The PDK used here is ASAP7 with modified .lib files: the timing, capacitance and power values were changed, while the .lef, .gds and wire RC files are unchanged. All results below are for the modified .lib, and differ from what the original PDK gives.

`config.mk`:
```
export PLATFORM = asap7
export DESIGN_NAME = decode_stage_flat
export DESIGN_NICKNAME = d
export VERILOG_FILES = /design/src/rtl/riscv_pkg.sv /design/src/rtl/decode_stage_if.sv /design/src/rtl/decode_stage_ctrl_dec.sv /design/src/rtl/decode_stage.sv /design/src/flat_wrapper.sv
export SDC_FILE = /design/constraint.sdc
export NUM_CORES = 1
export LEC_CHECK = 0
export BC_NLDM_LIB_FILES = /design/modified/asap7sc7p5t_AO_RVT_FF_nldm_211120.lib /design/modified/asap7sc7p5t_INVBUF_RVT_FF_nldm_220122.lib /design/modified/asap7sc7p5t_OA_RVT_FF_nldm_211120.lib /design/modified/asap7sc7p5t_SIMPLE_RVT_FF_nldm_211120.lib /design/modified/asap7sc7p5t_SEQ_RVT_FF_nldm_220123.lib
export BUFFER_PORTS_ARGS = -buffer_cell BUFx4_ASAP7_75t_R
export CAP_MARGIN = 0
export CORE_MARGIN = 1
export CORE_UTILIZATION = 40
export CORNER = BC
export DETAILED_ROUTE_END_ITERATION = 7
export PLACE_DENSITY = 0.7
export SETUP_SLACK_MARGIN = 2.0
export SLEW_MARGIN = 0
export SYNTH_ARGS = -nofsm -noshare
export SYNTH_HDL_FRONTEND = slang
export SYNTH_SLANG_ARGS = --single-unit
```
`constraint.sdc`:
```
# times in ps, capacitances in fF
create_clock -name clk -period 250 [get_ports clk]
set_input_delay 50 -clock clk [delete_from_list [all_inputs] [get_ports clk]]
set_output_delay 50 -clock clk [all_outputs]
set_load 2 [all_outputs]
```
`src/rtl/riscv_pkg.sv`:
```
// riscv_pkg: opcodes, control encodings and the immediate extender shared by the ID stage.
// Latency: n/a (types, constants and one combinational helper function).
// Backpressure: n/a.
package riscv_pkg;

  localparam logic [6:0] OP_LOAD   = 7'b0000011;
  localparam logic [6:0] OP_STORE  = 7'b0100011;
  localparam logic [6:0] OP_RTYPE  = 7'b0110011;
  localparam logic [6:0] OP_IALU   = 7'b0010011;
  localparam logic [6:0] OP_BRANCH = 7'b1100011;
  localparam logic [6:0] OP_JAL    = 7'b1101111;
  localparam logic [6:0] OP_LUI    = 7'b0110111;

  typedef enum logic [2:0] {
    IMM_I = 3'd0,
    IMM_S = 3'd1,
    IMM_B = 3'd2,
    IMM_J = 3'd3,
    IMM_U = 3'd4
  } imm_src_t;

  typedef enum logic [2:0] {
    ALU_ADD = 3'b000,
    ALU_SUB = 3'b001,
    ALU_AND = 3'b010,
    ALU_OR  = 3'b011,
    ALU_SLT = 3'b101
  } alu_ctrl_t;

  typedef enum logic [1:0] {
    RES_ALU  = 2'b00,
    RES_LOAD = 2'b01,
    RES_PC4  = 2'b10
  } result_src_t;

  // use_rs1/use_rs2 tell the hazard logic which source fields are real
  // register reads for this format (I/U/J fields overlap immediate bits).
  typedef struct packed {
    logic        reg_write;
    logic        mem_write;
    logic        jump;
    logic        branch;
    logic        alu_src;
    result_src_t result_src;
    alu_ctrl_t   alu_ctrl;
    imm_src_t    imm_src;
    logic        use_rs1;
    logic        use_rs2;
  } ctrl_t;

  // Only instr[31:7] carries immediate bits; result is sign-extended to 32.
  function automatic logic [31:0] imm_extend(input logic [31:7] ib, input imm_src_t src);
    logic [31:0] imm;
    case (src)
      IMM_S:   imm = {{20{ib[31]}}, ib[31:25], ib[11:7]};
      IMM_B:   imm = {{20{ib[31]}}, ib[7], ib[30:25], ib[11:8], 1'b0};
      IMM_J:   imm = {{12{ib[31]}}, ib[19:12], ib[20], ib[30:21], 1'b0};
      IMM_U:   imm = {ib[31:12], 12'b0};
      default: imm = {{20{ib[31]}}, ib[31:20]};
    endcase
    return imm;
  endfunction

endpackage

```
`src/rtl/decode_stage_if.sv`:
```
// decode_stage_if: IF/ID inputs, reg_file/WB ports and ID/EX outputs of the ID stage.
// Latency: n/a (wiring only); slave = decode stage, master = surrounding pipeline.
// Backpressure: stall_d flows back to IF; no other flow control.
interface decode_stage_if #(
  parameter int Width = 32
);
  logic [31:0]      instr_d;
  logic [Width-1:0] pc_d;
  logic [Width-1:0] pc_plus4_d;
  logic             valid_d;
  logic             flush_d;
  logic             flush_e;
  logic [4:0]       rs1_d;
  logic [4:0]       rs2_d;
  logic [Width-1:0] rd1_d;
  logic [Width-1:0] rd2_d;
  logic [4:0]       rd_w;
  logic             reg_write_w;
  logic [Width-1:0] result_w;
  logic             stall_d;
  logic             valid_e;
  logic [Width-1:0] rd1_e;
  logic [Width-1:0] rd2_e;
  logic [Width-1:0] imm_ext_e;
  logic [Width-1:0] pc_e;
  logic [Width-1:0] pc_plus4_e;
  logic [4:0]       rs1_e;
  logic [4:0]       rs2_e;
  logic [4:0]       rd_e;
  logic             reg_write_e;
  logic             mem_write_e;
  logic             jump_e;
  logic             branch_e;
  logic             alu_src_e;
  logic [1:0]       result_src_e;
  logic [2:0]       alu_ctrl_e;

  modport slave (
    input  instr_d, pc_d, pc_plus4_d, valid_d, flush_d, flush_e,
    input  rd1_d, rd2_d, rd_w, reg_write_w, result_w,
    output rs1_d, rs2_d, stall_d,
    output valid_e, rd1_e, rd2_e, imm_ext_e, pc_e, pc_plus4_e, rs1_e, rs2_e, rd_e,
    output reg_write_e, mem_write_e, jump_e, branch_e, alu_src_e, result_src_e, alu_ctrl_e
  );

  modport master (
    output instr_d, pc_d, pc_plus4_d, valid_d, flush_d, flush_e,
    output rd1_d, rd2_d, rd_w, reg_write_w, result_w,
    input  rs1_d, rs2_d, stall_d,
    input  valid_e, rd1_e, rd2_e, imm_ext_e, pc_e, pc_plus4_e, rs1_e, rs2_e, rd_e,
    input  reg_write_e, mem_write_e, jump_e, branch_e, alu_src_e, result_src_e, alu_ctrl_e
  );
endinterface

```
`src/rtl/decode_stage_ctrl_dec.sv`:
```
// ctrl_dec: RV32I main decoder + ALU decoder (opcode/funct3/funct7[5] -> controls, imm_src).
// Latency: purely combinational.
// Backpressure: none; unsupported opcodes decode to all-zero controls (NOP).
// Ports: opcode, funct3, funct7b5 in; ctrl (riscv_pkg::ctrl_t) out.
module ctrl_dec
  import riscv_pkg::*;
(
  input  logic [6:0] opcode,
  input  logic [2:0] funct3,
  input  logic       funct7b5,
  output ctrl_t      ctrl
);

  logic [1:0] alu_op;  // 00 add, 01 sub, 10 from funct3

  always_comb begin
    ctrl   = '0;
    alu_op = 2'b00;
    case (opcode)
      OP_LOAD: begin
        ctrl.reg_write  = 1'b1;
        ctrl.alu_src    = 1'b1;
        ctrl.result_src = RES_LOAD;
        ctrl.use_rs1    = 1'b1;
      end
      OP_STORE: begin
        ctrl.mem_write = 1'b1;
        ctrl.alu_src   = 1'b1;
        ctrl.imm_src   = IMM_S;
        ctrl.use_rs1   = 1'b1;
        ctrl.use_rs2   = 1'b1;
      end
      OP_RTYPE: begin
        ctrl.reg_write = 1'b1;
        ctrl.use_rs1   = 1'b1;
        ctrl.use_rs2   = 1'b1;
        alu_op         = 2'b10;
      end
      OP_IALU: begin
        ctrl.reg_write = 1'b1;
        ctrl.alu_src   = 1'b1;
        ctrl.use_rs1   = 1'b1;
        alu_op         = 2'b10;
      end
      OP_BRANCH: begin
        ctrl.branch  = 1'b1;
        ctrl.imm_src = IMM_B;
        ctrl.use_rs1 = 1'b1;
        ctrl.use_rs2 = 1'b1;
        alu_op       = 2'b01;
      end
      OP_JAL: begin
        ctrl.reg_write  = 1'b1;
        ctrl.jump       = 1'b1;
        ctrl.imm_src    = IMM_J;
        ctrl.result_src = RES_PC4;
      end
      OP_LUI: begin
        ctrl.reg_write = 1'b1;
        ctrl.alu_src   = 1'b1;
        ctrl.imm_src   = IMM_U;
      end
      default: ;
    endcase

    case (alu_op)
      2'b00: ctrl.alu_ctrl = ALU_ADD;
      2'b01: ctrl.alu_ctrl = ALU_SUB;
      default: begin
        case (funct3)
          // funct7[5] selects sub only for R-type; for addi it is an immediate bit.
          3'b000:  ctrl.alu_ctrl = (opcode == OP_RTYPE && funct7b5) ? ALU_SUB : ALU_ADD;
          3'b010:  ctrl.alu_ctrl = ALU_SLT;
          3'b110:  ctrl.alu_ctrl = ALU_OR;
          3'b111:  ctrl.alu_ctrl = ALU_AND;
          default: ctrl.alu_ctrl = ALU_ADD;
        endcase
      end
    endcase
  end

endmodule

```
`src/rtl/decode_stage.sv`:
```
// decode_stage: RV32I ID stage -- decode, imm extend, x0/WB operand select, hazards, ID/EX register.
// Latency: one cycle instr_d -> *_e; stall_d is combinational in the decode cycle.
// Backpressure: load-use (and WB read hazard without `DECODE_WB_BYPASS_EN) raises stall_d and loads a bubble.
// Ports: clk, rst_n (async active-low), bus (decode_stage_if.slave: IF/ID, reg_file a1/a2/rd1/rd2, WB, ID/EX).
// Option: `DECODE_WB_BYPASS_EN forwards result_w into a same-cycle matching operand instead of stalling.
module decode_stage
  import riscv_pkg::*;
#(
  parameter int Width = 32
) (
  input logic           clk,
  input logic           rst_n,
  decode_stage_if.slave bus
);

  typedef struct packed {
    logic        valid;
    logic [Width-1:0] rd1;
    logic [Width-1:0] rd2;
    logic [Width-1:0] imm;
    logic [Width-1:0] pc;
    logic [Width-1:0] pc4;
    logic [4:0]  rs1;
    logic [4:0]  rs2;
    logic [4:0]  rd;
    logic        reg_write;
    logic        mem_write;
    logic        jump;
    logic        branch;
    logic        alu_src;
    result_src_t result_src;
    alu_ctrl_t   alu_ctrl;
  } idex_t;

  ctrl_t              ctrl;
  logic [4:0]         rs1, rs2, rd;
  logic signed [31:0] imm32;
  logic [Width-1:0]   op1, op2;
  logic               wb_hit1, wb_hit2;
  logic               live, lu, stall, bubble;
  idex_t              ex_d, ex_q;

  ctrl_dec u_ctrl_dec (
    .opcode   (bus.instr_d[6:0]),
    .funct3   (bus.instr_d[14:12]),
    .funct7b5 (bus.instr_d[30]),
    .ctrl     (ctrl)
  );

  assign rs1       = bus.instr_d[19:15];
  assign rs2       = bus.instr_d[24:20];
  assign rd        = bus.instr_d[11:7];
  assign bus.rs1_d = rs1;
  assign bus.rs2_d = rs2;
  assign imm32     = imm_extend(bus.instr_d[31:7], ctrl.imm_src);

  // reg_file is written at the edge ending this cycle, so its read port still shows the old value.
  assign wb_hit1 = bus.reg_write_w && (bus.rd_w != 5'd0) && (bus.rd_w == rs1);
  assign wb_hit2 = bus.reg_write_w && (bus.rd_w != 5'd0) && (bus.rd_w == rs2);

  always_comb begin
    op1 = bus.rd1_d;
    op2 = bus.rd2_d;
`ifdef DECODE_WB_BYPASS_EN
    if (wb_hit1) op1 = bus.result_w;
    if (wb_hit2) op2 = bus.result_w;
`endif
    // x0 wins over everything, including a (malformed) bypass.
    if (rs1 == 5'd0) op1 = '0;
    if (rs2 == 5'd0) op2 = '0;
  end

  assign live = bus.valid_d && !bus.flush_d;
  assign lu   = ex_q.valid && (ex_q.result_src == RES_LOAD) && (ex_q.rd != 5'd0) &&
                ((ctrl.use_rs1 && ex_q.rd == rs1) || (ctrl.use_rs2 && ex_q.rd == rs2)) && live;

`ifdef DECODE_WB_BYPASS_EN
  assign stall = lu;
`else
  // Without the bypass the matching operand is re-read next cycle, after the write lands.
  assign stall = lu || (((ctrl.use_rs1 && wb_hit1) || (ctrl.use_rs2 && wb_hit2)) && live);
`endif

  assign bus.stall_d = stall;
  assign bubble      = bus.flush_e || stall || bus.flush_d || !bus.valid_d;

  always_comb begin
    ex_d            = '0;
    ex_d.valid      = 1'b1;
    ex_d.rd1        = op1;
    ex_d.rd2        = op2;
    ex_d.imm        = Width'(imm32);
    ex_d.pc         = bus.pc_d;
    ex_d.pc4        = bus.pc_plus4_d;
    ex_d.rs1        = rs1;
    ex_d.rs2        = rs2;
    ex_d.rd         = rd;
    ex_d.reg_write  = ctrl.reg_write;
    ex_d.mem_write  = ctrl.mem_write;
    ex_d.jump       = ctrl.jump;
    ex_d.branch     = ctrl.branch;
    ex_d.alu_src    = ctrl.alu_src;
    ex_d.result_src = ctrl.result_src;
    ex_d.alu_ctrl   = ctrl.alu_ctrl;
  end

  always_ff @(posedge clk or negedge rst_n) begin
    if (!rst_n) begin
      ex_q <= '0;
    end else if (bubble) begin
      ex_q <= '0;
    end else begin
      ex_q <= ex_d;
    end
  end

  assign bus.valid_e      = ex_q.valid;
  assign bus.rd1_e        = ex_q.rd1;
  assign bus.rd2_e        = ex_q.rd2;
  assign bus.imm_ext_e    = ex_q.imm;
  assign bus.pc_e         = ex_q.pc;
  assign bus.pc_plus4_e   = ex_q.pc4;
  assign bus.rs1_e        = ex_q.rs1;
  assign bus.rs2_e        = ex_q.rs2;
  assign bus.rd_e         = ex_q.rd;
  assign bus.reg_write_e  = ex_q.reg_write;
  assign bus.mem_write_e  = ex_q.mem_write;
  assign bus.jump_e       = ex_q.jump;
  assign bus.branch_e     = ex_q.branch;
  assign bus.alu_src_e    = ex_q.alu_src;
  assign bus.result_src_e = ex_q.result_src;
  assign bus.alu_ctrl_e   = ex_q.alu_ctrl;

endmodule

```
`src/flat_wrapper.sv`:
```
// flat-port wrapper written by rule: the top's interface ports become plain ports
module decode_stage_flat import riscv_pkg::*;
#(
  parameter int Width = 32
)
  (clk, rst_n, bus_instr_d, bus_pc_d, bus_pc_plus4_d, bus_valid_d, bus_flush_d, bus_flush_e, bus_rd1_d, bus_rd2_d, bus_rd_w, bus_reg_write_w, bus_result_w, bus_rs1_d, bus_rs2_d, bus_stall_d, bus_valid_e, bus_rd1_e, bus_rd2_e, bus_imm_ext_e, bus_pc_e, bus_pc_plus4_e, bus_rs1_e, bus_rs2_e, bus_rd_e, bus_reg_write_e, bus_mem_write_e, bus_jump_e, bus_branch_e, bus_alu_src_e, bus_result_src_e, bus_alu_ctrl_e);
  decode_stage_if #(.Width(Width)) bus_i ();
  input logic clk;
  input logic rst_n;
  input wire logic [$bits(bus_i.instr_d)-1:0] bus_instr_d;
  input wire logic [$bits(bus_i.pc_d)-1:0] bus_pc_d;
  input wire logic [$bits(bus_i.pc_plus4_d)-1:0] bus_pc_plus4_d;
  input wire logic [$bits(bus_i.valid_d)-1:0] bus_valid_d;
  input wire logic [$bits(bus_i.flush_d)-1:0] bus_flush_d;
  input wire logic [$bits(bus_i.flush_e)-1:0] bus_flush_e;
  input wire logic [$bits(bus_i.rd1_d)-1:0] bus_rd1_d;
  input wire logic [$bits(bus_i.rd2_d)-1:0] bus_rd2_d;
  input wire logic [$bits(bus_i.rd_w)-1:0] bus_rd_w;
  input wire logic [$bits(bus_i.reg_write_w)-1:0] bus_reg_write_w;
  input wire logic [$bits(bus_i.result_w)-1:0] bus_result_w;
  output wire logic [$bits(bus_i.rs1_d)-1:0] bus_rs1_d;
  output wire logic [$bits(bus_i.rs2_d)-1:0] bus_rs2_d;
  output wire logic [$bits(bus_i.stall_d)-1:0] bus_stall_d;
  output wire logic [$bits(bus_i.valid_e)-1:0] bus_valid_e;
  output wire logic [$bits(bus_i.rd1_e)-1:0] bus_rd1_e;
  output wire logic [$bits(bus_i.rd2_e)-1:0] bus_rd2_e;
  output wire logic [$bits(bus_i.imm_ext_e)-1:0] bus_imm_ext_e;
  output wire logic [$bits(bus_i.pc_e)-1:0] bus_pc_e;
  output wire logic [$bits(bus_i.pc_plus4_e)-1:0] bus_pc_plus4_e;
  output wire logic [$bits(bus_i.rs1_e)-1:0] bus_rs1_e;
  output wire logic [$bits(bus_i.rs2_e)-1:0] bus_rs2_e;
  output wire logic [$bits(bus_i.rd_e)-1:0] bus_rd_e;
  output wire logic [$bits(bus_i.reg_write_e)-1:0] bus_reg_write_e;
  output wire logic [$bits(bus_i.mem_write_e)-1:0] bus_mem_write_e;
  output wire logic [$bits(bus_i.jump_e)-1:0] bus_jump_e;
  output wire logic [$bits(bus_i.branch_e)-1:0] bus_branch_e;
  output wire logic [$bits(bus_i.alu_src_e)-1:0] bus_alu_src_e;
  output wire logic [$bits(bus_i.result_src_e)-1:0] bus_result_src_e;
  output wire logic [$bits(bus_i.alu_ctrl_e)-1:0] bus_alu_ctrl_e;
  assign bus_i.instr_d = bus_instr_d;
  assign bus_i.pc_d = bus_pc_d;
  assign bus_i.pc_plus4_d = bus_pc_plus4_d;
  assign bus_i.valid_d = bus_valid_d;
  assign bus_i.flush_d = bus_flush_d;
  assign bus_i.flush_e = bus_flush_e;
  assign bus_i.rd1_d = bus_rd1_d;
  assign bus_i.rd2_d = bus_rd2_d;
  assign bus_i.rd_w = bus_rd_w;
  assign bus_i.reg_write_w = bus_reg_write_w;
  assign bus_i.result_w = bus_result_w;
  assign bus_rs1_d = bus_i.rs1_d;
  assign bus_rs2_d = bus_i.rs2_d;
  assign bus_stall_d = bus_i.stall_d;
  assign bus_valid_e = bus_i.valid_e;
  assign bus_rd1_e = bus_i.rd1_e;
  assign bus_rd2_e = bus_i.rd2_e;
  assign bus_imm_ext_e = bus_i.imm_ext_e;
  assign bus_pc_e = bus_i.pc_e;
  assign bus_pc_plus4_e = bus_i.pc_plus4_e;
  assign bus_rs1_e = bus_i.rs1_e;
  assign bus_rs2_e = bus_i.rs2_e;
  assign bus_rd_e = bus_i.rd_e;
  assign bus_reg_write_e = bus_i.reg_write_e;
  assign bus_mem_write_e = bus_i.mem_write_e;
  assign bus_jump_e = bus_i.jump_e;
  assign bus_branch_e = bus_i.branch_e;
  assign bus_alu_src_e = bus_i.alu_src_e;
  assign bus_result_src_e = bus_i.result_src_e;
  assign bus_alu_ctrl_e = bus_i.alu_ctrl_e;
  decode_stage #(.Width(Width)) u_core (.clk(clk), .rst_n(rst_n), .bus(bus_i));
endmodule
```
`asap7_excerpts/config.mk`:
```
# From asap7/config.mk (excerpt)
# The design's config.mk overrides what is set with ?=.
export DONT_USE_CELLS          = *x1p*_ASAP7* *xp*_ASAP7*
export DONT_USE_CELLS          += SDF* ICG*
export MIN_ROUTING_LAYER       ?= M2
export MIN_CLK_ROUTING_LAYER   ?= M4
export MAX_ROUTING_LAYER       ?= M7
```
`asap7_excerpts/tech.lef`:
```
# From asap7/lef/asap7_tech_1x_201209.lef (excerpt)
LAYER M2
  TYPE ROUTING ;
  DIRECTION HORIZONTAL ;
  WIDTH 0.018 ;
  PITCH 0.045 0.036 ;
END M2
LAYER M3
  TYPE ROUTING ;
  DIRECTION VERTICAL ;
  PITCH 0.036 ;
  WIDTH 0.018 ;
END M3
LAYER M4
  TYPE ROUTING ;
  DIRECTION HORIZONTAL ;
  PITCH 0.048 ;
  WIDTH 0.024 ;
END M4
LAYER M5
  TYPE ROUTING ;
  DIRECTION VERTICAL ;
  PITCH 0.048 ;
  WIDTH 0.024 ;
END M5
LAYER M6
  TYPE ROUTING ;
  DIRECTION HORIZONTAL ;
  PITCH 0.064 ;
  WIDTH 0.032 ;
END M6
LAYER M7
  TYPE ROUTING ;
  DIRECTION VERTICAL ;
  PITCH 0.064 ;
  WIDTH 0.032 ;
  TYPE ROUTING ;
  DIRECTION VERTICAL ;
END M7
# From asap7/lef/asap7sc7p5t_28_R_1x_220121a.lef (excerpt)
SITE asap7sc7p5t
  CLASS CORE ;
  SIZE 0.054 BY 0.270 ;
END asap7sc7p5t
```
`asap7_excerpts/setRC.tcl`:
```
# From asap7/setRC.tcl (excerpt)
# Resistance in kohm and capacitance in fF, per um of wire. Final timing uses extracted values instead.
set_layer_rc -layer M2 -resistance 4.62311E-02 -capacitance 1.84542E-01
set_layer_rc -layer M3 -resistance 3.63251E-02 -capacitance 1.53955E-01
set_layer_rc -layer M4 -resistance 2.03083E-02 -capacitance 1.89434E-01
set_layer_rc -layer M5 -resistance 1.93005E-02 -capacitance 1.71593E-01
set_layer_rc -layer M6 -resistance 1.18619E-02 -capacitance 1.76146E-01
set_layer_rc -layer M7 -resistance 1.25311E-02 -capacitance 1.47030E-01
set_wire_rc -signal -resistance 3.23151E-02 -capacitance 1.73323E-01
set_wire_rc -clock -resistance 5.13971E-02 -capacitance 1.44549E-01
```
`asap7_excerpts/modified/cells.lib`:
```
/* modified .lib (not the original values) */
/* An excerpt, not the whole library; the values are the modified ones that the flow read. It holds,
   for a selection of cell families, the type with the most total area after synthesis of run 1. It
   also covers part of the worst setup path after layout of run 1. Some of that path's arcs have
   their delay table, with only the index points near the path's slews and loads. Of an arc's
   conditions, only those that set its delay on the path are kept. Further tables are examples, with
   their first few index points only. Units and nominal conditions, the same in each file, are given
   once. Other cells, attributes and tables are omitted. */
/* /design/modified/asap7sc7p5t_AO_RVT_FF_nldm_211120.lib (modified) */
library (asap7sc7p5t_AO_RVT_FF_nldm_211120) {
  delay_model : table_lookup;
  capacitive_load_unit (1,ff);
  leakage_power_unit : "1pW";
  time_unit : "1ps";
  voltage_unit : "1V";
  input_threshold_pct_fall : 50;
  input_threshold_pct_rise : 50;
  nom_voltage : 0.77;
  output_threshold_pct_fall : 50;
  output_threshold_pct_rise : 50;
  slew_lower_threshold_pct_fall : 10;
  slew_lower_threshold_pct_rise : 10;
  slew_upper_threshold_pct_fall : 90;
  slew_upper_threshold_pct_rise : 90;
  lu_table_template (delay_template_7x7_x1) {
    variable_1 : input_net_transition;
    variable_2 : total_output_net_capacitance;
  }
  cell (AO21x1_ASAP7_75t_R) {
    area : 0.08748;
    leakage_power () {
      value : 98.4181;
    }
    pin (Y) {
      direction : output;
      function : "(A1 * A2) + (B)";
    }
    pin (A1) {
      direction : input;
      capacitance : 0.620008;
      rise_capacitance : 0.620008;
      fall_capacitance : 0.611597;
    }
    pin (A2) {
      direction : input;
      capacitance : 0.634173;
      rise_capacitance : 0.634173;
      fall_capacitance : 0.634001;
    }
    pin (B) {
      direction : input;
      capacitance : 0.634463;
      rise_capacitance : 0.626818;
      fall_capacitance : 0.634463;
    }
  }
  cell (AOI211x1_ASAP7_75t_R) {
    area : 0.17496;
    pin (Y) {
      direction : output;
      function : "(!A1 * !B * !C) + (!A2 * !B * !C)";
      timing () {
        related_pin : "A2";
        timing_sense : negative_unate;
        timing_type : combinational;
        cell_rise (delay_template_7x7_x1) {
          index_1 ("10, 20");
          index_2 ("0.72, 1.44");
          values ( \
            "11.0136, 14.0387", \
            "12.4239, 15.7503" \
          );
        }
      }
    }
    pin (A1) {
      direction : input;
      capacitance : 0.91577;
      rise_capacitance : 0.9071;
      fall_capacitance : 0.91577;
    }
    pin (A2) {
      direction : input;
      capacitance : 0.997;
      rise_capacitance : 0.981187;
      fall_capacitance : 0.997;
    }
    pin (B) {
      direction : input;
      capacitance : 0.975073;
      rise_capacitance : 0.958762;
      fall_capacitance : 0.975073;
    }
    pin (C) {
      direction : input;
      capacitance : 1.05968;
      rise_capacitance : 1.05968;
      fall_capacitance : 1.05803;
    }
  }
}
/* /design/modified/asap7sc7p5t_INVBUF_RVT_FF_nldm_220122.lib (modified) */
library (asap7sc7p5t_INVBUF_RVT_FF_nldm_211120) {
  lu_table_template (delay_template_7x7_x1) {
    variable_1 : input_net_transition;
    variable_2 : total_output_net_capacitance;
  }
  power_lut_template (power_template_7x7_x1) {
    variable_1 : input_transition_time;
    variable_2 : total_output_net_capacitance;
  }
  cell (BUFx2_ASAP7_75t_R) {
    area : 0.0729;
    leakage_power () {
      value : 88.7182;
    }
    pin (Y) {
      direction : output;
      function : "A";
    }
    pin (A) {
      direction : input;
      capacitance : 0.600124;
      rise_capacitance : 0.600124;
      fall_capacitance : 0.599774;
    }
  }
  cell (BUFx4f_ASAP7_75t_R) {
    area : 0.11664;
    pin (Y) {
      direction : output;
      function : "A";
      timing () {
        related_pin : "A";
        timing_sense : positive_unate;
        timing_type : combinational;
        cell_rise (delay_template_7x7_x1) {
          index_1 ("5, 10, 20");
          index_2 ("2.88, 5.76, 11.52");
          values ( \
            "12.7128, 15.1156, 19.3226", \
            "14.2921, 16.6561, 20.8941", \
            "17.0089, 19.3795, 23.5987" \
          );
        }
      }
    }
    pin (A) {
      direction : input;
      capacitance : 1.13355;
      rise_capacitance : 1.13355;
      fall_capacitance : 1.13297;
    }
  }
  cell (INVx1_ASAP7_75t_R) {
    area : 0.04374;
    leakage_power () {
      value : 25.4406;
    }
    pin (Y) {
      direction : output;
      function : "!A";
      timing () {
        related_pin : "A";
        timing_sense : negative_unate;
        timing_type : combinational;
        cell_rise (delay_template_7x7_x1) {
          index_1 ("5, 10");
          index_2 ("0.72, 1.44");
          values ( \
            "3.08884, 4.26332", \
            "3.96784, 5.26345" \
          );
        }
      }
      internal_power () {
        related_pin : "A";
        rise_power (power_template_7x7_x1) {
          index_1 ("5, 10, 20");
          index_2 ("0.72, 1.44, 2.88");
          values ( \
            "0.126452, 0.130234, 0.133337", \
            "0.121752, 0.124028, 0.126332", \
            "0.123394, 0.124283, 0.125025" \
          );
        }
      }
    }
    pin (A) {
      direction : input;
      capacitance : 0.875156;
      rise_capacitance : 0.875108;
      fall_capacitance : 0.875156;
    }
  }
}
/* /design/modified/asap7sc7p5t_OA_RVT_FF_nldm_211120.lib (modified) */
library (asap7sc7p5t_OA_RVT_FF_nldm_211120) {
  lu_table_template (delay_template_7x7_x1) {
    variable_1 : input_net_transition;
    variable_2 : total_output_net_capacitance;
  }
  cell (OAI22x1_ASAP7_75t_R) {
    area : 0.1458;
    leakage_power () {
      value : 140.491;
    }
    pin (Y) {
      direction : output;
      function : "(!A1 * !A2) + (!B1 * !B2)";
      timing () {
        related_pin : "B1";
        timing_sense : negative_unate;
        timing_type : combinational;
        when : "(A1 * A2 * !B2)";
        cell_rise (delay_template_7x7_x1) {
          index_1 ("10, 20");
          index_2 ("1.44, 2.88, 5.76");
          values ( \
            "8.12924, 10.6266, 15.5393", \
            "9.62475, 12.1814, 17.171" \
          );
        }
      }
    }
    pin (A1) {
      direction : input;
      capacitance : 1.25752;
      rise_capacitance : 1.24035;
      fall_capacitance : 1.25752;
    }
    pin (A2) {
      direction : input;
      capacitance : 1.40195;
      rise_capacitance : 1.40195;
      fall_capacitance : 1.40094;
    }
    pin (B1) {
      direction : input;
      capacitance : 1.15961;
      rise_capacitance : 1.15816;
      fall_capacitance : 1.15961;
    }
    pin (B2) {
      direction : input;
      capacitance : 1.31172;
      rise_capacitance : 1.31172;
      fall_capacitance : 1.29445;
    }
  }
}
/* /design/modified/asap7sc7p5t_SIMPLE_RVT_FF_nldm_211120.lib (modified) */
library (asap7sc7p5t_SIMPLE_RVT_FF_nldm_250407) {
  lu_table_template (delay_template_7x7) {
    variable_1 : input_net_transition;
    variable_2 : total_output_net_capacitance;
  }
  power_lut_template (power_template_7x7) {
    variable_1 : input_transition_time;
    variable_2 : total_output_net_capacitance;
  }
  cell (AND3x1_ASAP7_75t_R) {
    area : 0.08748;
    cell_leakage_power : 55.4548;
    leakage_power () {
      value : 55.4548;
    }
    pin (Y) {
      direction : output;
      function : "(A * B * C)";
      timing () {
        related_pin : "A";
        timing_sense : positive_unate;
        timing_type : combinational;
        cell_rise (delay_template_7x7) {
          index_1 ("5, 10");
          index_2 ("0.72, 1.44");
          values ( \
            "9.62064, 11.1842", \
            "10.3876, 11.9425" \
          );
        }
      }
      internal_power () {
        related_pin : "C";
        rise_power (power_template_7x7) {
          index_1 ("5, 10");
          index_2 ("0.72, 1.44");
          values ( \
            "0.340397, 0.349641", \
            "0.33036, 0.339504" \
          );
        }
      }
    }
    pin (A) {
      direction : input;
      capacitance : 0.862385;
      rise_capacitance : 0.861197;
      fall_capacitance : 0.862385;
    }
    pin (B) {
      direction : input;
      capacitance : 0.80843;
      rise_capacitance : 0.80843;
      fall_capacitance : 0.793684;
    }
    pin (C) {
      direction : input;
      capacitance : 0.85195;
      rise_capacitance : 0.85195;
      fall_capacitance : 0.836191;
    }
  }
  cell (NAND2x1_ASAP7_75t_R) {
    area : 0.08748;
    cell_leakage_power : 89.818;
    leakage_power () {
      value : 89.818;
    }
    pin (Y) {
      direction : output;
      function : "(!A) + (!B)";
      timing () {
        related_pin : "A";
        timing_sense : negative_unate;
        timing_type : combinational;
        cell_rise (delay_template_7x7) {
          index_1 ("5, 10, 20");
          index_2 ("0.72, 1.44, 2.88");
          values ( \
            "6.04885, 7.61062, 10.6465", \
            "7.3273, 8.8984, 11.9549", \
            "9.58955, 11.4589, 14.6359" \
          );
        }
      }
    }
    pin (A) {
      direction : input;
      capacitance : 1.54294;
      rise_capacitance : 1.54294;
      fall_capacitance : 1.49479;
    }
    pin (B) {
      direction : input;
      capacitance : 1.54519;
      rise_capacitance : 1.54288;
      fall_capacitance : 1.54519;
    }
  }
  cell (NOR2x1_ASAP7_75t_R) {
    area : 0.08748;
    cell_leakage_power : 27.5237;
    leakage_power () {
      value : 27.5237;
    }
    pin (Y) {
      direction : output;
      function : "(!A * !B)";
      timing () {
        related_pin : "A";
        timing_sense : negative_unate;
        timing_type : combinational;
        cell_rise (delay_template_7x7) {
          index_1 ("5, 10");
          index_2 ("0.72, 1.44, 2.88");
          values ( \
            "6.0407, 7.72253, 11.012", \
            "7.12574, 8.86125, 12.1671" \
          );
        }
      }
    }
    pin (A) {
      direction : input;
      capacitance : 1.05676;
      rise_capacitance : 1.02117;
      fall_capacitance : 1.05676;
    }
    pin (B) {
      direction : input;
      capacitance : 1.07106;
      rise_capacitance : 1.07106;
      fall_capacitance : 1.06916;
    }
  }
  cell (OR5x1_ASAP7_75t_R) {
    area : 0.11664;
    cell_leakage_power : 41.1412;
    leakage_power () {
      value : 41.1412;
    }
    pin (Y) {
      direction : output;
      function : "(A) + (B) + (C) + (D) + (E)";
      timing () {
        related_pin : "E";
        timing_sense : positive_unate;
        timing_type : combinational;
        cell_fall (delay_template_7x7) {
          index_1 ("5, 10");
          index_2 ("0.72, 1.44");
          values ( \
            "23.3161, 25.6657", \
            "23.9345, 26.2782" \
          );
        }
      }
    }
    pin (A) {
      direction : input;
      capacitance : 0.646768;
      rise_capacitance : 0.646768;
      fall_capacitance : 0.644597;
    }
    pin (B) {
      direction : input;
      capacitance : 0.595625;
      rise_capacitance : 0.582636;
      fall_capacitance : 0.595625;
    }
    pin (C) {
      direction : input;
      capacitance : 0.59334;
      rise_capacitance : 0.579721;
      fall_capacitance : 0.59334;
    }
    pin (D) {
      direction : input;
      capacitance : 0.593803;
      rise_capacitance : 0.579126;
      fall_capacitance : 0.593803;
    }
    pin (E) {
      direction : input;
      capacitance : 0.64028;
      rise_capacitance : 0.624668;
      fall_capacitance : 0.64028;
    }
  }
  cell (TIEHIx1_ASAP7_75t_R) {
    area : 0.04374;
    cell_leakage_power : 1.02917;
    leakage_power () {
      value : 1.02917;
    }
    pin (H) {
      direction : output;
      function : "1";
    }
  }
  cell (XNOR2x2_ASAP7_75t_R) {
    area : 0.16038;
    pin (Y) {
      direction : output;
      function : "(A * B) + (!A * !B)";
      timing () {
        related_pin : "B";
        timing_sense : negative_unate;
        timing_type : combinational;
        when : "!A";
        cell_fall (delay_template_7x7) {
          index_1 ("20, 40, 80");
          index_2 ("1.44, 2.88");
          values ( \
            "23.2431, 25.4195", \
            "25.4632, 27.6195", \
            "28.5708, 30.7109" \
          );
        }
      }
    }
    pin (A) {
      direction : input;
      capacitance : 1.30951;
      rise_capacitance : 1.30175;
      fall_capacitance : 1.30951;
    }
    pin (B) {
      direction : input;
      capacitance : 1.22735;
      rise_capacitance : 1.22735;
      fall_capacitance : 1.11104;
    }
  }
  cell (XOR2x2_ASAP7_75t_R) {
    area : 0.16038;
    cell_leakage_power : 186.11;
    leakage_power () {
      value : 186.11;
    }
    pin (Y) {
      direction : output;
      function : "(A * !B) + (!A * B)";
    }
    pin (A) {
      direction : input;
      capacitance : 1.20495;
      rise_capacitance : 1.11165;
      fall_capacitance : 1.20495;
    }
    pin (B) {
      direction : input;
      capacitance : 1.30891;
      rise_capacitance : 1.30891;
      fall_capacitance : 1.30099;
    }
  }
}
/* /design/modified/asap7sc7p5t_SEQ_RVT_FF_nldm_220123.lib (modified) */
library (asap7sc7p5t_SEQ_RVT_FF_nldm_220123) {
  lu_table_template (delay_template_7x7) {
    variable_1 : input_net_transition;
    variable_2 : total_output_net_capacitance;
  }
  power_lut_template (passive_power_template_7x1) {
    variable_1 : input_transition_time;
  }
  cell (DFFASRHQNx1_ASAP7_75t_R) {
    area : 0.37908;
    leakage_power () {
      value : 184.951;
    }
    pin (QN) {
      direction : output;
      function : "IQN";
      timing () {
        related_pin : "CLK";
        timing_sense : non_unate;
        timing_type : rising_edge;
        cell_rise (delay_template_7x7) {
          index_1 ("5, 10, 20, 40");
          index_2 ("1.44, 2.88, 5.76, 11.52");
          values ( \
            "23.8807, 27.3202, 33.0302, 42.7434", \
            "24.7806, 28.2217, 33.9305, 43.6655", \
            "26.3784, 29.8192, 35.5299, 45.2612", \
            "28.6952, 32.1369, 37.8471, 47.5745" \
          );
        }
      }
    }
    pin (CLK) {
      direction : input;
      capacitance : 0.613845;
      rise_capacitance : 0.613845;
      fall_capacitance : 0.613609;
      internal_power () {
        when : "(!D * !RESETN * !SETN * !QN)";
        rise_power (passive_power_template_7x1) {
          index_1 ("5, 10, 20");
          values ( \
            "0.304395, 0.299991, 0.295725" \
          );
        }
      }
    }
    pin (D) {
      direction : input;
      capacitance : 0.760583;
      rise_capacitance : 0.760583;
      fall_capacitance : 0.757023;
    }
    pin (RESETN) {
      direction : input;
      capacitance : 0.979549;
      rise_capacitance : 0.979549;
      fall_capacitance : 0.97637;
    }
    pin (SETN) {
      direction : input;
      capacitance : 1.42064;
      rise_capacitance : 1.41777;
      fall_capacitance : 1.42064;
    }
    ff (IQN,IQNN) {
      clear : "!SETN";
      clocked_on : "CLK";
      next_state : "!D";
      preset : "!RESETN";
    }
  }
}
```
Results with the modified .lib:
* The excerpt's cells in the synthesized netlist of run 1 *
instances and area
  library cell      number  total area (µm²)
  DFFASRHQNx1       185     70.130
  AND3x1            185     16.184
  INVx1             192     8.398
  BUFx2             45      3.280
  XOR2x2            15      2.406
  AO21x1            23      2.012
  OR5x1             7       0.816
  XNOR2x2           5       0.802
  AOI211x1          3       0.525
  NAND2x1           3       0.262
  NOR2x1            3       0.262
  OAI22x1           1       0.146
  BUFx4f            1       0.117
  TIEHIx1           1       0.044
  other types (15)  40      4.287
  all cells         709     109.671

* Cell delays on the worst setup path of the routed design of run 1 *
With extracted wires. A load is pins plus wire; the timer also models wire resistance, so a delay can differ from the table's value at that load.

start of the path
  path kind = register to output
  clock arrival at the launching flip-flop = 67.4 ps

arc by arc
  library cell  timing arc  edges         input wire delay (ps)  slew at the input (ps)  load (fF)  arc delay (ps)
  DFFASRHQNx1   CLK -> QN   rise -> rise  0.0                    17.4                    4.24       31.9
  XNOR2x2       B -> Y      rise -> fall  0.5                    21.7                    0.75       22.4
  OR5x1         E -> Y      fall -> fall  0.1                    5.7                     1.33       25.3
  OAI22x1       B1 -> Y     fall -> rise  0.1                    10.9                    1.61       8.5
  OAI21x1       B -> Y      rise -> fall  0.2                    13.4                    2.11       7.7
  AOI211x1      A2 -> Y     fall -> rise  0.3                    10.8                    1.15       12.9
  BUFx4f        A -> Y      rise -> rise  0.0                    18.3                    2.58       16.2

end of the path
  data arrival time = 194.0 ps
  data required time = 200.0 ps
  path slack = 6.0 ps

Results with the modified .lib:
==> key figures, run 1 <==
Clocking
  • Clock transition at path regs: 17 ps
  • Clock Tree Buf Depth: 2
  • Worst skew pair latency: 68 ps
  • Total CTS buffers: 17
  • Number of clock sinks: 185
  • # H-tree levels: 4
  • TritonCTS clock tree: done
  • Root Driver: BUFx4

Place
  • Placed Area: 157 sq um
  • Post-detail-place hpwl: 2230 um
  • Buffers on Ports: 367
  • GP Congestion: 0.554
  • Dpl ws: about 16 ps
  • Placed Cells: 1349

Timing
  • Fmax: ~4100 MHz
  • Slew Viols, Final: 0
  • Final setup margin: 6.02 ps
  • RSZ-0062 raised after global routing: true
  • Fin. Hold Viols: 0
  • Fin crit period: 244 ps
  • Worst Skew: 6.27 ps
  • Worst-Margin Slew: about 130 ps
  • Slew HR: ~60%
  • Setup TNS: 0 ps
  • Fin crit share: 97.6%
  • Final setup viols: 0

Worst hold path
  • Hold Path Class: in2async

Power
  • Internal: 1190 uW
  • Clock power frac: 45.7%
  • PD cells: 10800 nW/um^2
  • LEAKAGE: 0.0858 uW
  • Net switching power: 680 uW
  • Tot Pwr: 1870 uW
  • Sw Ratio: 36.4%
  • Part of the power in combinational logic: 20.4%
  • VDD IR-drop max: around 0.0064 V
  • Part of the power in registers: between 30% and 40%

Setup path
  • Crit Path Class: reg2out
  • WP data required: ~200 ps
  • R2r setup slk: 45 ps
  • CP startpoint kind: flop
  • Worst Reg-to-Reg Cells: 8
  • Worst reg2reg path endpoint: u_core.bus.pc_plus4_e[22]$_DFF_PN0_
  • CP Data Arrival Time: 194 ps
  • Critical R2R Launch: u_core.bus.rd_e[2]$_DFF_PN0_
  • Worst Path Max Fanout: 4
  • Crit. End Element: output pin

Synthesis
  • Synth cell types: 29
  • Most used flip-flop cell after synthesis: DFFASRHQNx1
  • Ys Warns: 1
  • Top cells by area, synth: DFFASRHQNx1 64%, AND3x1 15%, INVx1 7.7%, BUFx2 3.0%, XOR2x2 2.2%
  • Seq/Total Area, Yosys: a little under two thirds
  • Post-synth top cells: 192 x INVx1, 185 x AND3x1, 185 x DFFASRHQNx1, 45 x BUFx2, 23 x AO21x1
  • Yosys top cell area share: 63.9%
  • Synthesized cell area: between 100 and 150 sq um
  • Leading area contributor after synthesis: DFFASRHQNx1
  • Async SR Flop Fraction: 100%
  • Synthesized area per cell: 0.155 sq um
  • Synthesized instance count: approximately 710
  • #FFs+latches synth: 185
  • Top-count cell post-synth: INVx1

Route
  • DRC: 0
  • Drt total wl: 2920 um
  • Wire per inst: 1.91 um
  • DRT iter0 DRCs: 181
  • Initial DRT Pass Iterations: 4
  • Remaining antenna violation count: 0
  • Vias per std cell: 5.81
  • Total number of vias: 8867

Global routing
  • First-pass GRT wire length: 4480 um
  • Vias in the first global route: 8718
  • Largest net degree at the start of global routing: 70
  • GR Util All Layers: 10.3%
  • Aggregate global routing overflow: 0

Run
  • Max cap viols: 0

Finish
  • Ratio of cells with drive above 1 in the final layout: between 40 and 50%
  • Multi-input gate area: 27.0 sq um
  • Fin cells: 1527
  • Nets: 1597
  • Fill count: roughly 1300
  • Final Cell Area: 173 sq um
  • Area taken by flip-flops and latches: 70.1 sq um
  • Ant. Diodes: 0
  • Area Growth Syn to Fin: 57.6%

Die
  • Num ports: 400
  • Core ar.: 272 sq um
  • DIE AREA: 344 sq um
  • Die width: 18.6 um
  • Starting Density: between 40 and 50%
  • Site Rows: 61
  • Die height: 18.6 um

Status
  • Outcome: finished clean
-- cell usage in the layout, fill, tap and decap left out, drive strengths merged --
cell	Yosys	final
AND5	5	5
AO22	4	4
NAND3	1	1
DFFASRHQN	185	185
OAI21	1	1
XOR2	15	15
OAI22	1	1
OA21	1	1
OR2	1	1
NOR2	3	3
AND4	3	3
AOI21	2	2
XNOR2	5	5
AO21	23	23
AOI211	3	3
NOR3	1	1
OR5	7	7
BUF	53	556
OR3	2	2
AND3	185	185
OR4	2	2
NAND2	3	3
AO32	3	3
TIEHI	1	185
AND2	7	7
INV	192	201
-- routing by layer --
metal / routed length, um / track usage, % / up-vias
M7: 0 / 0 / -
M3: 1460 / 21.6 / 684
M4: 355 / 4.65 / 242
M1: - / - / 3362
M6: 0 / 0 / 0
M5: 224 / 4.48 / 0
M2: 889 / 20.2 / 4579
-- through the flow --
| step | hold WS (ps) | utilization [%] |
|---|---|---|
| finish | 2.51 | 63.5 |
| global route | 0.116 | 63.5 |
| CTS | 0.396 | 63.5 |
| detailed placement | 66.8 | 57.8 |
| global placement | 66.7 | 57.8 |
| floorplan | 40.0 | - |
-- critical path, cell delays in order, from the launching register on --
cell	delay, ps
DFFASRHQNx1	32
XNOR2x2	22
OR5x1	25
OAI22x1	9
OAI21x1	8
AOI211x1	13
BUFx4f	16
-- sequential cells by signal, summed over array words and instances, names as in the netlist --
| signal | cells |
|---|---|
| u_core.bus.rd1_e | 32 |
| u_core.bus.reg_write_e | 1 |
| u_core.bus.jump_e | 1 |
| u_core.bus.pc_e | 32 |
| u_core.bus.alu_src_e | 1 |
| u_core.bus.pc_plus4_e | 32 |
| u_core.bus.rd_e | 5 |
| u_core.bus.alu_ctrl_e | 3 |
| u_core.bus.rd2_e | 32 |
| u_core.bus.branch_e | 1 |
| u_core.bus.result_src_e | 1 |
| u_core.bus.rs2_e | 5 |
| u_core.bus.rs1_e | 5 |
| u_core.bus.imm_ext_e | 32 |
| u_core.bus.mem_write_e | 1 |
| u_core.bus.valid_e | 1 |
-- area by class of cell --
| type | instances | share of cell area, % |
|---|---|---|
| repair buffers | 535 | 29.5 |
| inverters | 192 | 4.86 |
| multi-input cells | 278 | 15.6 |
| clock inverters | 9 | 0.439 |
| tie cells | 185 | 4.68 |
| flip-flops and latches | 185 | 40.6 |
| clock buffers | 21 | 2.22 |
| well taps | 122 | 2.06 |
-- power by group through the flow --
| stage | combinational, uW | clock (uW) | sequential [uW] |
|---|---|---|---|
| floorplan | 144 | 0 | 650 |
| global placement | 332 | 0 | 650 |
| detailed placement | 333 | 0 | 651 |
| CTS | 380 | 866 | 635 |
| global route | 398 | 898 | 635 |
| finish | 381 | 855 | 634 |
-- how the worst max path moves through the flow --
stage / startpoint / to / slack (ps) / cells after the start
after floorplan: bus_instr_d[20] / bus_stall_d / 19 / 7
after global placement: bus_instr_d[1] / u_core.bus.pc_plus4_e[31]$_DFF_PN0_ / 17 / 8
after detailed placement: bus_instr_d[1] / u_core.bus.pc_e[8]$_DFF_PN0_ / 16 / 8
after CTS: u_core.bus.rd_e[3]$_DFF_PN0_ / bus_stall_d / 3 / 6
after global routing: u_core.bus.rd_e[3]$_DFF_PN0_ / bus_stall_d / -2 / 6
final: u_core.bus.rd_e[3]$_DFF_PN0_ / bus_stall_d / 6 / 6
-- cell families (layout without fill, tap and decap cells) --
| family | count (synthesis) | in the layout | share of synthesized area [%] |
|---|---|---|---|
| AND/OR/NAND/NOR | 220 | 220 | 18.1 |
| buffers and inverters | 245 | 757 | 11.4 |
| other | 1 | 185 | 0.0399 |
| AO/OA/AOI/OAI | 38 | 38 | 3.66 |
| flip-flops | 185 | 185 | 63.9 |
| XOR/XNOR | 20 | 20 | 2.92 |
-- timing repair --
| action | CTS | global route |
|---|---|---|
| hold buffers | 139 | 2 |
| gates resized for setup | 0 | 1 |
| setup buffers | 7 | 0 |
| endpoints found under the hold margin | 139 | 2 |
| pin swaps | 1 | 0 |
| endpoints found under the setup margin | 1 | 1 |
(Power assumes the default switching activity.)
==> run 2, diff against run 1 <==
Settings changed: BUFFER_PORTS_ARGS -buffer_cell BUFx4_ASAP7_75t_R to unset, DONT_BUFFER_PORTS set to 1, PLACE_DENSITY 0.7 to unset.
Results with the modified .lib:
==> run 2 against run 1 <==
Effect of this change:
- register-to-register slack got worse by 29 ps
- non-clock buffer count fell by 194
- combinational power fell by 30%
- clock skew fell by 1.4 ps
- critical endpoint unchanged
- largest cell class unchanged
==> key figures, run 2 (synthesized netlist as in run 1, its figures left out) <==
Status
  • Outcome: finished clean

Route
  • DRT iter0 DRCs: around 200
  • Wire per inst: about 2.2 um
  • Vias per std cell: approximately 6.3
  • Drt total wl: 2910 um
  • Initial DRT Pass Iterations: 4
  • DRC: 0
  • Total number of vias: ~8300
  • Remaining antenna violation count: 0

Worst hold path
  • Hold Path Class: in2reg
  • Hold Path Depth: 3

Finish
  • Nets: 1403
  • Area Growth Syn to Fin: 34.9%
  • Fill count: 1366
  • Ratio of cells with drive above 1 in the final layout: 33.1%
  • Area taken by flip-flops and latches: 70.1 sq um
  • Most common cell after layout, fill and taps aside: BUFx2
  • Multi-input gate area: 27.0 sq um
  • Most frequent cells in the layout: 328 x BUFx2, 192 x INVx1, 185 x AND3x1, 185 x DFFASRHQNx1, 185 x TIEHIx1
  • Ant. Diodes: 0
  • Final Util: 54.4%

Timing
  • Hold Worst Slack: approximately 2.6 ps
  • Worst Skew: approximately 4.8 ps
  • Fin. Hold Viols: 0
  • Slew HR: a little over two fifths
  • Slew Viols, Final: 0
  • Fmax: 4200 MHz
  • Setup TNS: 0 ps
  • Fin crit period: between 200 and 250 ps
  • Final setup viols: 0
  • Fin crit share: approximately 95%
  • RSZ-0062 raised after global routing: false
  • Worst-Margin Slew: roughly 180 ps

Die
  • Die height: 18.6 um
  • Die width: 18.6 um
  • Core ar.: 272 sq um
  • Starting Density: 40.3%
  • Num ports: 400
  • Site Rows: ~60
  • DIE AREA: 344 sq um

Power
  • LEAKAGE: 0.0632 uW
  • Tot Pwr: around 1800 uW
  • VDD IR-drop max: 0.00669 V
  • Sw Ratio: 37.5%
  • Clock power frac: 48.5%
  • Net switching power: 657 uW
  • Internal: 1100 uW
  • PD cells: 11900 nW/um^2
  • Part of the power in registers: 36.2%
  • Part of the power in combinational logic: 15.3%

Run
  • Max cap viols: 0

Clocking
  • # H-tree levels: 4
  • Post-CTS setup repair buffer count: 0
  • Worst skew pair latency: approximately 67 ps
  • Number of clock sinks: ~190
  • Clock transition at path regs: 18 ps
  • Total CTS buffers: 17
  • Clock Tree Buf Depth: 2
  • CTS hold repair buffers: 201
  • Root Driver: BUFx4
  • TritonCTS clock tree: done

Setup path
  • CP startpoint kind: flop
  • Worst stage delay on the critical path: around 33 ps
  • R2r setup slk: between 15 and 20 ps
  • Worst Reg-to-Reg Cells: 7
  • Crit Path Class: reg2out
  • CP Cell Sequence: XNOR2x2, OR5x1, OAI22x1, OAI21x1, AOI211x1
  • CP Data Arrival Time: 188 ps
  • Critical Path Slowest Stage Cell: DFFASRHQNx1
  • WP data required: roughly 200 ps
  • Crit. End Element: output pin
  • Worst Path Max Fanout: 4

Global routing
  • GR Util All Layers: approximately 9.6%
  • Vias in the first global route: 7566
  • Largest net degree at the start of global routing: about 190
  • First-pass GRT wire length: 4080 um
  • Aggregate global routing overflow: 0

Place
  • GP Congestion: 0.565
  • Post-detail-place hpwl: a little under 2000 um
  • Buffers on Ports: 0
run 2: cell types whose count changed in the layout (fill, tap and decap cells not counted), sizes merged:
| cell | before | now |
|---|---|---|
| BUF | 556 | 361 |
| INV | 201 | 203 |
run 2: final timing paths:
kind | startpoint | to
worst max-delay path | u_core.bus.rd_e[3]$_DFF_PN0_ | bus_stall_d
worst min-delay path | bus_pc_plus4_d[23] | u_core.bus.pc_plus4_e[23]$_DFF_PN0_
worst max register to register | u_core.bus.rd_e[4]$_DFF_PN0_ | u_core.bus.pc_e[12]$_DFF_PN0_
worst min register to register | u_core.bus.valid_e$_DFF_PN0_ | u_core.bus.alu_ctrl_e[0]$_DFF_PN0_
max in group asynchronous | rst_n | u_core.bus.rd2_e[14]$_DFF_PN0_
min in group asynchronous | rst_n | u_core.bus.pc_e[25]$_DFF_PN0_
run 2: cell type report:
class / instances / share of cell area, %
tap: 122 / 2.40
sequential: 185 / 47.4
clock inverter: 11 / 0.572
timing repair buffer: 341 / 17.7
tie: 185 / 5.47
multi-input combinational: 278 / 18.3
inverter: 192 / 5.68
clock buffer: 20 / 2.50
run 2: power groups by stage:
stage | clock (uW) | combinational, uW | sequential, uW
2_1_floorplan | 0 | 144 | 650
3_3_place_gp | 0 | 146 | 651
3_5_place_dp | 0 | 147 | 651
4_1_cts | 863 | 225 | 636
5_1_grt | 891 | 282 | 636
6_report | 851 | 268 | 635
run 2: routing by layer:
layer  part of all wire [%]  GRT usage (%)  vias to the layer above  wire [um]
M1                        -              -                     2975          -
M2                       30           18.0                     4354        860
M3                       49           18.8                      751       1410
M4                       13           4.93                      268        369
M5                      9.2           6.08                        0        269
M6                        0              0                        0          0
M7                        0              0                        -          0
run 2: critical path: cells and delay by family, from the launching register on:
kind,cells,cell delay (ps)
flip-flops,1,33
AO/OA/AOI/OAI,3,40
AND/OR/NAND/NOR,1,25
XOR/XNOR,1,23
run 2: through the flow:
step                      worst slack [ps]  cells  instance area (sq um)
after floorplan                       19.0    893                    118
after global placement                35.6    972                    119
after detailed placement              34.0    972                    119
after CTS                             8.67   1204                    138
after global routing                  4.48   1334                    148
final                                 11.8   1334                    148
==> run 3, diff against run 2 <==
Settings changed: CORE_MARGIN 1 to 2.
Results with the modified .lib:
==> run 3 against run 2 <==
Effect of this change:
- largest power group unchanged
- critical path type unchanged
- critical path depth did not move
- highest routed layer unchanged
- non-clock buffer count increased by 77
- critical endpoint unchanged
- sequential share of layout area down 2.0 points
- sequential power hardly changed
==> key figures, run 3 (synthesized netlist as in run 1, its figures left out) <==
Timing
  • Setup TNS: 0 ps
  • Worst Skew: 8.87 ps
  • Final setup margin: 8.66 ps
  • Worst-Margin Slew: about 270 ps
  • Fmax: 4140 MHz
  • RSZ-0062 raised after global routing: false
  • Slew HR: 15.5%
  • Final setup viols: 0
  • Slew Viols, Final: 0
  • Fin crit period: between 200 and 250 ps
  • Fin crit share: 96.5%
  • Fin. Hold Viols: 0

Die
  • Starting Density: about two fifths
  • Die height: between 20 and 25 um
  • Core ar.: roughly 270 sq um
  • DIE AREA: 423 sq um
  • Die width: 20.6 um
  • Num ports: 400
  • Site Rows: 60

Power
  • VDD IR-drop max: between 0.005 and 0.006 V
  • PD cells: 12100 nW/um^2
  • LEAKAGE: ~0.067 uW

Clocking
  • # H-tree levels: 4
  • Total CTS buffers: 17
  • Root Driver: BUFx4
  • PostCTS Resize Cnt: 0
  • Clock Tree Buf Depth: 2
  • Worst skew pair latency: 71 ps
  • Number of clock sinks: 185
  • Clock transition at path regs: 22 ps
  • TritonCTS clock tree: done

Global routing
  • GR Util All Layers: 8.71%
  • Aggregate global routing overflow: 0
  • First-pass GRT wire length: 4550 um
  • Vias in the first global route: 7342
  • Largest net degree at the start of global routing: 186

Finish
  • Multi-input gate area: about 27 sq um
  • Most frequent cells in the layout: 404 x BUFx2, 192 x INVx1, 185 x AND3x1, 185 x DFFASRHQNx1, 185 x TIEHIx1
  • Fill count: 1276
  • Ant. Diodes: 0
  • Area Growth Syn to Fin: 40.8%
  • Final Util: 57.9%
  • Ratio of cells with drive above 1 in the final layout: between 30% and 40%
  • Most common cell after layout, fill and taps aside: BUFx2
  • Nets: 1480
  • Area taken by flip-flops and latches: 70.1 sq um

Worst hold path
  • Hold Path Origin: bus_rd1_d[7]
  • Hold Path Class: in2reg
  • Worst Hold End: u_core.bus.rd1_e[7]$_DFF_PN0_
  • Hold Path Depth: 3

Setup path
  • WP data required: roughly 200 ps
  • R2r setup slk: roughly 13 ps
  • Worst reg2reg path endpoint: u_core.bus.pc_e[29]$_DFF_PN0_
  • CP startpoint kind: flop
  • Crit. End Element: output pin
  • Worst Path Max Fanout: 5
  • Critical R2R Launch: u_core.bus.rd_e[4]$_DFF_PN0_
  • CP Data Arrival Time: 191 ps
  • Crit Path Class: reg2out
  • Worst Reg-to-Reg Cells: 7

Route
  • Drt total wl: 3520 um
  • DRT iter0 DRCs: between 200 and 300
  • Routed length on M3: 1680 um
  • Remaining antenna violation count: 0
  • Initial DRT Pass Iterations: 4
  • Length of routed M4 wiring: 489 um
  • DRT M2 WL: slightly above 1000 um
  • Vias per std cell: about 6.3
  • DRC: 0
  • Wire per inst: 2.50 um
  • Total number of vias: 8857

Place
  • Post-detail-place hpwl: approximately 2300 um
  • Dpl ws: 31.6 ps
  • GP Congestion: roughly 0.59
  • Buffers on Ports: 0

Run
  • Max cap viols: 0

Status
  • Outcome: finished clean
## run 3: cell count changes in the layout (fill, tap and decap cells not counted), sizes merged
cell     previous run  this run
CKINVDC             0         3
BUF               361       437
INV               203       202
## run 3: metrics by stage
stage	area [sq um]	std cells	hold WS [ps]	power, uW
6_report	154	1410	2.44	1860
5_1_grt	154	1410	-0.592	1920
4_1_cts	139	1205	-21.4	1780
3_5_place_dp	119	971	49.6	800
3_3_place_gp	119	971	49.6	799
2_1_floorplan	118	893	40.0	793
## run 3: layout make-up
class	count	share of cell area, %
Inverter	192	5.44
Tie cell	185	5.24
Clock buffer	19	2.32
Multi-Input combinational cell	278	17.5
Clock inverter	13	1.32
Timing Repair Buffer	418	20.5
Sequential cell	185	45.4
Tap cell	120	2.27
## run 3: worst max path at each step
stage	startpoint	endpoint	slack, ps
after global routing	u_core.bus.rd_e[3]$_DFF_PN0_	bus_stall_d	3
after detailed placement	bus_instr_d[1]	u_core.bus.rd1_e[5]$_DFF_PN0_	32
after CTS	u_core.bus.rd_e[4]$_DFF_PN0_	bus_stall_d	7
after floorplan	bus_instr_d[20]	bus_stall_d	19
after global placement	bus_instr_d[1]	u_core.bus.rd1_e[5]$_DFF_PN0_	34
final	u_core.bus.rd_e[4]$_DFF_PN0_	bus_stall_d	9
## run 3: per-layer routing
layer  global-route usage [%]  share of wire [%]
M6                          0                  0
M7                          0                  0
M4                       5.57                 14
M3                       16.5                 48
M5                       5.87                9.5
M2                       15.4                 29
## run 3: what timing repair did
item / 4_1_cts / 5_1_grt
hold buffers: 202 / 204
endpoints found under the setup margin: 0 / 22
setup buffers: 0 / 0
hold endpoints to repair: 311 / 174
## run 3: report_power, final
part	switching (uW)	internal (uW)	total [uW]
Clock	556	379	935
Sequential	11.8	622	634
Combinational	173	121	295
## run 3: critical path, stage by stage (launching register included)
cell	delay, ps
DFFASRHQNx1	34
XNOR2x2	22
OR5x1	24
OAI22x1	8
OAI21x1	11
AOI211x1	20
